### src/rtl/apb_regbank.sv
// apb_regbank: APB4 register bank with per-bit RW/RO/W1C fields, byte strobes,
// programmable wait states and an error response for bad addresses.
module apb_regbank #(
  parameter int ADDRW = 12,
  parameter int DATAW = 32,
  parameter int NREGS = 16,
  parameter int WAIT_CYC = 0,
  parameter logic [NREGS*DATAW-1:0] RST_VAL = '0,
  parameter logic [NREGS*DATAW-1:0] WMASK = '1,
  parameter logic [NREGS*DATAW-1:0] W1CMASK = '0
) (
  input  logic                   clk,
  input  logic                   rst_n,
  input  logic [ADDRW-1:0]       paddr,
  input  logic                   psel,
  input  logic                   penable,
  input  logic                   pwrite,
  input  logic [DATAW-1:0]       pwdata,
  input  logic [DATAW/8-1:0]     pstrb,
  output logic [DATAW-1:0]       prdata,
  output logic                   pready,
  output logic                   pslverr,
  input  logic [NREGS*DATAW-1:0] hw_set,
  output logic [NREGS*DATAW-1:0] reg_q
);
  localparam int NB = DATAW / 8;
  localparam int LSB = $clog2(NB);
  localparam int IW = NREGS > 1 ? $clog2(NREGS) : 1;
  typedef enum logic {IDLE, ACCESS} state_t;
  state_t state;
  logic [3:0] wcnt;
  logic [IW-1:0] idx_q;
  logic err_q;
  logic [DATAW-1:0] regs [NREGS];
  logic [DATAW-1:0] nxt [NREGS];
  logic [ADDRW-1:0] idx;
  logic err, setup, done, commit;
  logic [DATAW-1:0] lane, rd;
  assign idx = paddr >> LSB;
  assign err = idx >= ADDRW'(NREGS) || (paddr & ADDRW'(NB - 1)) != '0;
  assign pready = state == ACCESS && wcnt == '0;
  assign pslverr = pready && err_q;
  assign setup = state == IDLE && psel && !penable;
  assign done = state == ACCESS && psel && penable && pready;
  assign commit = done && pwrite && !err_q;
  // Hardware set is applied after the software update so a simultaneous set wins.
  function automatic logic [DATAW-1:0] upd(input logic [DATAW-1:0] r, wm, cm, hs, ln, wd,
                                           input logic en);
    logic [DATAW-1:0] w, c;
    w = en ? wm & ~cm & ln : '0;
    c = en ? cm & ln & wd : '0;
    return ((r & ~w) | (wd & w)) & ~c | (hs & cm);
  endfunction
  always_comb begin
    for (int b = 0; b < DATAW; b++) lane[b] = pstrb[b/8];
    rd = '0;
    for (int i = 0; i < NREGS; i++) begin
      nxt[i] = upd(regs[i], WMASK[i*DATAW +: DATAW], W1CMASK[i*DATAW +: DATAW],
                   hw_set[i*DATAW +: DATAW], lane, pwdata, commit && idx_q == IW'(i));
      if (idx == ADDRW'(i)) rd = regs[i] | (hw_set[i*DATAW +: DATAW] & W1CMASK[i*DATAW +: DATAW]);
    end
  end
  always_ff @(posedge clk or negedge rst_n)
    if (!rst_n) begin
      state <= IDLE;
      wcnt <= '0;
      idx_q <= '0;
      err_q <= 1'b0;
      prdata <= '0;
      for (int i = 0; i < NREGS; i++) regs[i] <= RST_VAL[i*DATAW +: DATAW];
    end else begin
      for (int i = 0; i < NREGS; i++) regs[i] <= nxt[i];
      if (setup) begin
        state <= ACCESS;
        wcnt <= 4'(WAIT_CYC);
        idx_q <= idx[IW-1:0];
        err_q <= err;
        prdata <= (err || pwrite) ? '0 : rd;
      end else if (state == ACCESS && (!psel || done)) begin
        state <= IDLE;
        wcnt <= '0;
        prdata <= '0;
      end else if (wcnt != '0) wcnt <= wcnt - 4'd1;
    end
  for (genvar g = 0; g < NREGS; g++) assign reg_q[g*DATAW +: DATAW] = regs[g];
endmodule

### config.mk
export PLATFORM = asap7
export DESIGN_NAME = apb_regbank
export DESIGN_NICKNAME = d
export VERILOG_FILES = /design/src/rtl/apb_regbank.sv
export SDC_FILE = /design/constraint.sdc
export NUM_CORES = 1
export LEC_CHECK = 0
export ABC_CLOCK_PERIOD_IN_PS = 1222
export BUFFER_PORTS_ARGS = -buffer_cell BUFx4_ASAP7_75t_R
export CORE_AREA = 1 1 36.9 37.1
export CORNER = WC
export CTS_BUF_LIST = BUFx2_ASAP7_75t_R BUFx4_ASAP7_75t_R BUFx8_ASAP7_75t_R
export CTS_CLUSTER_DIAMETER = 40
export DETAILED_ROUTE_END_ITERATION = 12
export DIE_AREA = 0 0 37.9 38.1
export PLACE_DENSITY_LB_ADDON = 0.05
export SLEW_MARGIN = 5
export SYNTH_ARGS = -nofsm -noshare
export SYNTH_HDL_FRONTEND = slang
export SYNTH_SLANG_ARGS = --single-unit
### constraint.sdc
# times in ps, capacitances in fF
create_clock -name clk -period 1222 [get_ports clk]
set_input_delay 183.3 -clock clk [delete_from_list [all_inputs] [get_ports clk]]
set_output_delay 183.3 -clock clk [all_outputs]
set_load 3 [all_outputs]
==> metrics.md, run 1 <==
| Metric | Value |
|---|---|
| Final worst path period need | about 800 ps |
| CP Data Required Time | ~1300 ps |
| Yosys warnings | 1 |
| R2r worst-path depth | 8 |
| Non-filler instance count after layout | roughly 4700 |
| Distinct cells, synth | 28 |
| Routed vias | 38332 |
| Fmax achieved | between 1000 and 1500 MHz |
| Worst Hold Class | in -> async |
| Post-CTS Setup Bufs | 0 |
| LEAKAGE | 7630 nW |
| Relative slew slack | roughly 13% |
| Synth Area per Inst | approximately 0.13 um2 |
| # setup viols final | 0 |
| Worst-case clock skew | just under 10 ps |
| Status | completed |
| Final Hold Vio Count | 0 |
| Clock root buffer | BUFx8 |
| Critical Path, Cell by Cell | BUFx4, OR4x1, NOR3x1, AND3x1, BUFx2, NAND2x1, BUFx2, OA22x2, AND4x1, OAI21x1 |
| M2 wire length | ~7300 um |
| Placed insts | between 4000 and 5000 |
| M4 wire len | around 3400 um |
| Htree depth | 3 |
| Critical Path Start Type | input port |
| DR vias/cell | 8.19 |
| Crit path top cell by count | BUFx2 |
| Antenna cells | 0 |
| Pwr Density | ~1300 mW/mm2 |
| Tightest Pin Transition | around 280 ps |
| Sequential share of the synthesized area | a little under half |
| Largest net degree at the start of global routing | around 80 |
| CTS Buf Count | between 70 and 80 |
| Fin nets | 4862 |
| CTS max path bufs | 3 |
| Commonest cells after routing, fill and taps aside | AO21x1, BUFx4, INVx1 |
| Die width | 37.9 um |
| # port buffers | approximately 600 |
| RSZ-0062 raised after global routing | false |
| Max-slew violations | 0 |
| Hold-fix buffers, CTS | 0 |
| Number of global-route vias before repair | between 30000 and 40000 |
| HPWL after DPL | about 14000 um |
| WHS | ~43 ps |
| DRT antenna net count | 0 |
| Max VDD drop | roughly 0.6 mV |
| Initial Util | between 30% and 40% |
| Register Area | 210 um2 |
| Post-synthesis cell count | between 3000 and 4000 |
| First-pass GRT wire length | 24400 um |
| R2R Path End | reg_q[460] |
| Dpl cell area | ~520 um2 |
| CP Capture Type | register |
| Die Y | 38.1 um |
| Critical R2R Launch | wcnt[0] |
| CP startpoint | paddr[10] |
| Clock-pin slew on the worst setup and hold paths | approximately 20 ps |
| DRT iter0 DRCs | ~930 |
| R2R setup slack | ~450 ps |
| Fin crit share | between 60% and 70% |
| Share of post-route cells with drive strength above 1 | between 30% and 40% |
| FF+latch count, synth | 554 |
| Crit Path Class | in -> reg |
| DR DRC count | 0 |
| GR Overflow Total | 0 |
| Post-CTS sizing | 0 |
| Core area | between 0.001 and 0.0015 mm2 |
| Post-route cell area | about 540 um2 |
| CTS tree | built |
| Row Count | around 130 |
| Worst setup path endpoint | prdata[3] |
| Multi-input logic area | roughly 180 um2 |
| Synth Cell Area | about 440 um2 |
| Max Cap Viol | 0 |
| IO Count | ~1100 |
| Commonest non-fill, non-tap cell in the layout | AO21x1 |
| Share of the synthesized area in the top cell type | 47.9% |
| Clk Latency, worst-skew pair | approximately 140 ps |
| Largest area contributor in the netlist | DFFASRHQNx1 |
| Post-route setup TNS | 0 ps |
| Die area | 0.00144 mm2 |
| Slowest stage delay, CP | around 110 ps |
| Crit-path slowest cell | OR4x1 |
| Fill count | roughly 7000 |
| Drt pass-1 iters | 4 |
| Arrival time at the worst endpoint | between 800 and 900 ps |
| Layout area overhead | 22.7% |
| Wire length per cell | 3.89 um |
| CP Max Fanout | 14 |
| Final Power | 0.000702 W |
| Sink Count | between 500 and 600 |
| Synth area leaders | DFFASRHQNx1, AO21x1, OA21x2 |
| M3 routed WL | ~7200 um |
| GRT Total Usage | 14.6% |
| WL final | 18200 um |
| Final RePlAce weighted congestion | 0.606 |
[where the power goes]
group	internal (W)	total (W)	leakage [nW]	switching [W]
combinational	0.0000212	0.0000852	6300	0.0000577
sequential	0.000235	0.000239	996	0.00000360
clock	0.000213	0.000378	333	0.000164
total	0.000469	0.000702	7630	0.000225
[worst max-delay path: cells and delay by family]
kind,cells,cell delay (ps)
AO/OA/AOI/OAI,2,81
buffers and inverters,3,213
AND/OR/NAND/NOR,5,388
[final cells by class]
class	instances	area share (%)
tie	554	4.51
sequential	554	39.1
inverter	562	4.58
tap	333	1.81
multi-input combinational	1895	34.3
clock buffer	117	3.29
timing repair buffer	654	12.3
clock inverter	12	0.149
[synthesized netlist by cell type]
cell type / number
AO32x1: 10
INVx1: 562
OA22x2: 60
AND2x2: 23
AO22x1: 1
AOI211x1: 2
OA211x2: 13
BUFx2: 252
AND5x1: 3
BUFx3: 11
NOR2x1: 10
OA222x2: 1
NAND2x1: 110
AND4x1: 32
NOR3x1: 1
OA21x2: 540
OR2x2: 9
OA33x2: 3
AO221x1: 73
OR4x1: 10
TIEHIx1: 1
DFFASRHQNx1: 554
AOI21x1: 2
OAI21x1: 26
AO21x1: 767
OR3x1: 67
AND3x1: 125
OR5x1: 7
[state kept, by name (all words and copies together), names as in the netlist]
| signal | cells |
|---|---|
| err_q | 1 |
| idx_q | 4 |
| prdata | 32 |
| reg_q | 512 |
| state | 1 |
| wcnt | 4 |
[per-layer routing]
layer / GRT usage [%] / vias up / part of all wire (%)
M3: 24.0 / 3089 / 40
M1: - / 12597 / -
M4: 11.0 / 356 / 19
M2: 36.0 / 22282 / 40
M7: 0 / - / 0
M6: 0 / 0 / 0.20
M5: 1.97 / 8 / 1.8
[through the flow]
step	utilization [%]	worst slack (ps)
after floorplan	-	532
after global placement	40.3	309
final	41.8	443
after global routing	41.8	412
after detailed placement	40.3	308
after CTS	41.8	445
[cells by family after synthesis]
family	count (synthesis)	share of synthesized area, %
AO/OA/AOI/OAI	1498	33.9
buffers and inverters	825	10.0
AND/OR/NAND/NOR	397	8.15
other	1	0.00998
flip-flops	554	47.9
[worst min-delay path by stage]
stage	slack (ps)	end	cells past startpoint	from
floorplan	99	wcnt[2]	2	wcnt[2]
global placement	102	wcnt[2]	2	wcnt[2]
detailed placement	103	prdata[25]	2	prdata[25]
CTS	37	reg_q[347]	1	rst_n
global route	32	reg_q[347]	1	rst_n
finish	43	reg_q[347]	1	rst_n
(Power assumes the default switching activity.)
==> inputs of run 2 (changes only) <==
--- a/config.mk
+++ b/config.mk
@@ -5,14 +5,14 @@
 export SDC_FILE = /design/constraint.sdc
 export NUM_CORES = 1
 export LEC_CHECK = 0
-export ABC_CLOCK_PERIOD_IN_PS = 1222
+export ABC_CLOCK_PERIOD_IN_PS = 810
 export BUFFER_PORTS_ARGS = -buffer_cell BUFx4_ASAP7_75t_R
-export CORE_AREA = 1 1 36.9 37.1
+export CORE_AREA = 1 1 37.2 37.4
 export CORNER = WC
 export CTS_BUF_LIST = BUFx2_ASAP7_75t_R BUFx4_ASAP7_75t_R BUFx8_ASAP7_75t_R
 export CTS_CLUSTER_DIAMETER = 40
 export DETAILED_ROUTE_END_ITERATION = 12
-export DIE_AREA = 0 0 37.9 38.1
+export DIE_AREA = 0 0 38.2 38.4
 export PLACE_DENSITY_LB_ADDON = 0.05
 export SLEW_MARGIN = 5
 export SYNTH_ARGS = -nofsm -noshare
==> constraint.sdc (replaced) <==
# times in ps, capacitances in fF
create_clock -name clk -period 810 [get_ports clk]
set_input_delay 121.5 -clock clk [delete_from_list [all_inputs] [get_ports clk]]
set_output_delay 121.5 -clock clk [all_outputs]
set_load 3 [all_outputs]
==> run 2 against run 1 <==
  * Critical path depth shrank 2
  * Sequential share of layout area shrank 0.35 points
  * Clock skew grew 0.55 ps
  * Final cell count grew 1.1%
  * Sequential power grew 51%
  * Worst setup slack lost 330 ps
  * Routed wire length grew 1.3%
  * Die area grew 1.6%
  * Via count grew 1.0%
  * Utilization shrank 0.25 points
  * Power grew 51%
  * Non-clock buffer count grew 49
  * Critical endpoint is now reg_q[283]
  * Largest power group unchanged
==> metrics.md, run 2 (synthesis gave the netlist of run 1 again) <==
| Metric | Value |
|---|---|
| WHS | 32.6 ps (-10.6 ps) |
| CP Capture Type | register |
| Placed insts | 4602 (+1.1%) |
| CTS tree | built |
| IO Count | 1111 (unchanged) |
| CP Max Fanout | 11 (-3) |
| Relative slew slack | 8.54% (-4.3 points) |
| R2R setup slack | 110 ps (-336 ps) |
| Share of post-route cells with drive strength above 1 | 33.7% (+0.73 points) |
| Post-CTS sizing | 0 (unchanged) |
| Critical Path Start Type | register |
| R2r worst-path depth | 8 (unchanged) |
| First-pass GRT wire length | 24700 um (+1.4%) |
| Clock root buffer | BUFx8 |
| Final Hold Vio Count | 0 (unchanged) |
| Crit Path Class | reg -> reg |
| Initial Util | 33.5% (-0.51 points) |
| WL final | 18500 um (+1.3%) |
| Die Y | 38.4 um (+0.79%) |
| Antenna cells | 0 (unchanged) |
| Final worst path period need | around 700 ps |
| # setup viols final | 0 (unchanged) |
| Clock-pin slew on the worst setup and hold paths | 21 ps (about the same) |
| Worst Hold Class | in -> async |
| Drt pass-1 iters | 4 (unchanged) |
| Routed vias | 38720 (+1.0%) |
| Pwr Density | 1960 mW/mm2 (+50%) |
| Layout area overhead | 23.8% |
| Post-route setup TNS | 0 ps (unchanged) |
| R2R Path End | reg_q[283] |
| CTS Buf Count | 77 (+1.3%) |
| Max Cap Viol | 0 (unchanged) |
| Max VDD drop | 0.942 mV (+60%) |
| Hold-fix buffers, CTS | 1 (+1) |
| Core area | 0.00131 mm2 (+1.5%) |
| DRT iter0 DRCs | 1006 (+8.3%) |
| Largest register FFs | 512 (unchanged) |
| Htree depth | 3 (unchanged) |
| Final RePlAce weighted congestion | 0.593 (-2.1%) |
| DR vias/cell | 8.18 (about the same) |
| DRT antenna net count | 0 (unchanged) |
| Die width | 38.2 um (+0.79%) |
| Commonest non-fill, non-tap cell in the layout | AO21x1 |
| Critical R2R Launch | wcnt[0] |
| Sink Count | 554 (unchanged) |
| Largest net degree at the start of global routing | 79 (+1.3%) |
| HPWL after DPL | 14100 um (+2.2%) |
| GR Overflow Total | 0 (unchanged) |
| DR DRC count | 0 (unchanged) |
| Fin nets | 4912 (+1.0%) |
| Fill count | 7113 (+0.91%) |
| Status | completed |
| Post-CTS Setup Bufs | 0 (unchanged) |
| Fmax achieved | about 1400 MHz |
| Post-route cell area | 543 um2 (+0.89%) |
| Worst-case clock skew | 10.4 ps (+0.551 ps) |
| LEAKAGE | 7760 nW (+1.7%) |
| Max-slew violations | 0 (unchanged) |
| Clk Latency, worst-skew pair | 135 ps (-3 ps) |
| Fin crit share | 86.5% |
| Commonest cells after routing, fill and taps aside | AO21x1, BUFx4, INVx1 |
| Tightest Pin Transition | 293 ps (+13.9 ps) |
| CP Data Required Time | 912 ps (-410 ps) |
| GRT Total Usage | 14.5% (-0.11 points) |
| RSZ-0062 raised after global routing | false |
| Number of global-route vias before repair | 31872 (+0.67%) |
| CTS max path bufs | 3 (unchanged) |
| # port buffers | 598 (unchanged) |
| Dpl cell area | 524 um2 (+0.88%) |
| Wire length per cell | 3.90 um (+0.21%) |
| Final Util | 41.5% (-0.25 points) |
| Die area | 0.00147 mm2 (+1.6%) |
| Arrival time at the worst endpoint | 803 ps (-77 ps) |
| Row Count | 134 (+0.75%) |
| Non-filler instance count after layout | 4732 (+1.1%) |
[run 2: cell count changes in the layout (fill, tap and decap cells not counted)]
| cell | delta |
|---|---|
| BUFx6f | +15 |
| INVx3 | -2 |
| BUFx3 | +3 |
| INVx2 | -5 |
| BUFx8 | +1 |
| BUFx5 | -2 |
| BUFx2 | +38 |
[run 2: per-layer routing]
metal / vias to the layer above / routed length [um] / track usage (%)
M7: - / 0 / 0
M6: 0 / 6 / 0
M3: 3069 / 7360 / 23.9
M5: 2 / 285 / 1.70
M4: 328 / 3270 / 10.0
M2: 22626 / 7550 / 36.7
M1: 12695 / - / -
[run 2: worst max path at each step]
stage	slack [ps]	end	depth (start not counted)	start
finish	110	reg_q[283]	8	wcnt[0]
global route	93	reg_q[264]	8	wcnt[0]
CTS	110	reg_q[283]	8	wcnt[0]
detailed placement	58	prdata[12]	9	paddr[10]
global placement	60	prdata[12]	9	paddr[10]
floorplan	182	prdata[12]	10	paddr[10]
[run 2: power by group]
| group | switching [W] | internal, W | leakage [nW] |
|---|---|---|---|
| logic | 0.0000876 | 0.0000333 | 6430 |
| registers | 0.00000536 | 0.000354 | 996 |
| clock network | 0.000247 | 0.000328 | 336 |
| total | 0.000340 | 0.000715 | 7760 |
[run 2: area by class of cell]
type	count	area, um2	share of cell area [%]
Timing Repair Buffer	703	70.9	13.1
Clock inverter	5	0.365	0.0672
Tap cell	336	9.80	1.81
Tie cell	554	24.2	4.47
Multi-Input combinational cell	1895	184	34.0
Sequential cell	554	210	38.7
Inverter	562	24.6	4.54
Clock buffer	123	18.3	3.36
[run 2: critical path, cell delays in order, from the launching register on]
cell,delay [ps]
DFFASRHQNx1,106
AND3x1,64
AND3x1,54
AND5x1,100
AND3x1,54
AND3x1,123
BUFx2,90
AO21x1,40
OA21x2,33
[run 2: through the flow]
stage                     worst slack, ps  total power [W]
final                                 110          0.00106
after global routing                 92.7          0.00109
after CTS                             110          0.00106
after detailed placement             58.2         0.000495
after global placement               60.1         0.000494
after floorplan                       182         0.000449
==> inputs of run 3 (changes only) <==
--- a/config.mk
+++ b/config.mk
@@ -13,7 +13,7 @@
 export CTS_CLUSTER_DIAMETER = 40
 export DETAILED_ROUTE_END_ITERATION = 12
 export DIE_AREA = 0 0 38.2 38.4
-export PLACE_DENSITY_LB_ADDON = 0.05
+export PLACE_DENSITY = 0.59
 export SLEW_MARGIN = 5
 export SYNTH_ARGS = -nofsm -noshare
 export SYNTH_HDL_FRONTEND = slang
==> run 3 against run 2 <==
  * Combinational power about the same
  * Final cell count rose by 0.38%
  * Routed wire length decreased by 3.9%
  * Maximum frequency decreased by 5.2%
  * Global-route usage is 0.53 points lower
  * Sequential share of layout area decreased by 0.061 points
  * Die area unchanged
  * Clock power down 1%
  * Count of clock-buffer cells in the layout decreased by 7
  * Worst setup slack lost 38 ps
  * Non-clock buffer count up 17
  * Largest power group unchanged
==> metrics.md, run 3 (synthesis gave the netlist of run 1 again) <==
| Metric | Value |
|---|---|
| Post-route setup TNS | 0 ps (unchanged) |
| Drt pass-1 iters | 4 (unchanged) |
| Htree depth | 3 (unchanged) |
| Clk pwr share | 53.9% (-0.2 points) |
| Largest net degree at the start of global routing | 80 (+1.3%) |
| Number of global-route vias before repair | 32310 (+1.4%) |
| CP Max Fanout | 17 (+6) |
| Largest register FFs | 512 (unchanged) |
| CP Capture Type | register |
| Antenna cells | 0 (unchanged) |
| P_sw | 0.000339 W (-0.25%) |
| Arrival time at the worst endpoint | 858 ps (+55 ps) |
| DR DRC count | 0 (unchanged) |
| Crit path top cell by count | AND3x1 |
| DR vias/cell | 8.16 (-0.29%) |
| CTS tree | built |
| Fin nets | 4927 (+0.31%) |
| IO Count | 1111 (unchanged) |
| Clk Latency, worst-skew pair | 136 ps (about the same) |
| CTS Buf Count | 75 (-2.6%) |
| DRT antenna net count | 0 (unchanged) |
| Pwr Density | 1940 mW/mm2 (-0.82%) |
| Crit Path Class | reg -> reg |
| Slowest stage delay, CP | 127 ps (+4 ps) |
| Seq pwr share | 34.2% (+0.3 points) |
| Row Count | 134 (unchanged) |
| Fin crit share | 91.2% (+4.7 points) |
| CTS max path bufs | 3 (unchanged) |
| Die area | 0.00147 mm2 (unchanged) |
| Max-slew violations | 0 (unchanged) |
| Commonest non-fill, non-tap cell in the layout | AO21x1 |
| Internal | 0.000709 W (-0.87%) |
| Tightest Pin Transition | 296 ps (+3.53 ps) |
| Post-CTS Setup Bufs | 0 (unchanged) |
| DRT iter0 DRCs | 1026 (+2.0%) |
| Routed vias | 38755 (+0.090%) |
| Final Power | 0.00106 W (-0.66%) |
| Die Y | 38.4 um (unchanged) |
| Critical Path, Cell by Cell | AND3x1, AND3x1, AND5x1, AND3x1, AND3x1, BUFx6f, NAND2x1, OA21x2 |
| Post-CTS sizing | 0 (unchanged) |
| Relative slew slack | 7.43% (-1.1 points) |
| Switching share of power | 32.1% (+0.13 points) |
| CP Data Required Time | 929 ps (+17 ps) |
| GRT Total Usage | 14.0% (-0.53 points) |
| # setup viols final | 0 (unchanged) |
| Critical Path Start Type | register |
| Die width | 38.2 um (unchanged) |
| GR Overflow Total | 0 (unchanged) |
| RSZ-0062 raised after global routing | false |
| Crit-path slowest cell | AND3x1 |
| # port buffers | 598 (unchanged) |
| Sink Count | 554 (unchanged) |
| First-pass GRT wire length | 24000 um (-3.0%) |
| Final Hold Vio Count | 0 (unchanged) |
| Final RePlAce weighted congestion | 0.627 (+5.9%) |
| Worst Hold Class | in -> async |
| Fill count | 6895 (-3.1%) |
| LEAKAGE | 7780 nW (+0.31%) |
| Core area | 0.00131 mm2 (unchanged) |
| Max VDD drop | 1.07 mV (+14%) |
| Final Util | 41.6% (+0.066 points) |
| Clock-pin slew on the worst setup and hold paths | 22 ps (about the same) |
| Clock root buffer | BUFx8 |
| Worst-case clock skew | 12.1 ps (+1.63 ps) |
| Fmax achieved | 1350 MHz (-5.2%) |
| Initial Util | 33.5% (unchanged) |
| WL final | 17700 um (-3.9%) |
| Wire length per cell | 3.74 um (-4.2%) |
| HPWL after DPL | 14000 um (-1.0%) |
| Share of post-route cells with drive strength above 1 | 34.0% (+0.27 points) |
| Status | completed |
| Final worst path period need | 739 ps (+38.3 ps) |
| Combinational Power Share | 11.9% (about the same) |
| Max Cap Viol | 0 (unchanged) |
| Commonest cells after routing, fill and taps aside | AO21x1, BUFx4, INVx1 |
| Layout area overhead | 24.0% |
-- run 3: changes by cell type in the layout (fill, tap and decap cells not counted), moves of 2 or more --
cell    delta
BUFx3      +2
BUFx6f     -8
INVx3      +3
BUFx2     +12
BUFx5      +5
INVx2      +4
-- run 3: path summary, 6_finish.rpt --
| kind | slack (ps) | from | endpoint | cells after the start |
|---|---|---|---|---|
| max in group asynchronous | 520 | rst_n | reg_q[266] | 3 |
| worst min-delay path | 12 | rst_n | reg_q[378] | 2 |
| worst max register to register | 71 | wcnt[0] | reg_q[264] | 8 |
| min in group clk | 36 | penable | state | 3 |
| worst max-delay path | 71 | wcnt[0] | reg_q[264] | 8 |
| worst min register to register | 105 | prdata[30] | prdata[30] | 2 |
-- run 3: layer usage --
metal	vias to the layer above	track usage, %	routed length [um]
M4	425	9.88	3460
M5	4	2.58	488
M2	22021	33.1	6520
M3	3573	24.0	7280
M6	4	0	0
M1	12728	-	-
M7	-	0	0
-- run 3: worst max-delay path, delay by kind of cell, from the launching register on --
family	cells	cell delay, ps
buffers and inverters	1	75
AO/OA/AOI/OAI	1	59
flip-flops	1	108
AND/OR/NAND/NOR	6	456
-- run 3: power groups by stage --
stage                     Clock (W)  Combinational [W]  Sequential (W)
after floorplan                   0          0.0000824        0.000367
after global placement            0           0.000124        0.000368
after detailed placement          0           0.000124        0.000369
after CTS                  0.000570           0.000125        0.000360
after global routing       0.000592           0.000132        0.000361
final                      0.000569           0.000126        0.000361
-- run 3: cell type report --
cell class              count  area (um2)  share of cell area (%)
clock inverters            13       0.933                   0.172
multi-input cells        1895         184                    33.9
tie cells                 554        24.2                    4.46
clock buffers             116        17.6                    3.25
repair buffers            720        71.8                    13.2
inverters                 562        24.6                    4.53
well taps                 336        9.80                    1.80
flip-flops and latches    554         210                    38.6
-- run 3: what timing repair did --
item / in CTS / in global routing
hold buffers: 1 / 0
hold endpoints to repair: 29 / 0
setup endpoints to repair: 0 / 0
-- run 3: metrics by stage --
stage	cells	hold WS, ps	instance area [um2]	setup slack (ps)
floorplan	3828	93.3	463	182
global placement	4620	103	525	67.1
finish	4750	12.0	543	71.3
global route	4750	9.88	543	61.0
CTS	4750	15.2	543	94.5
detailed placement	4620	103	525	64.0
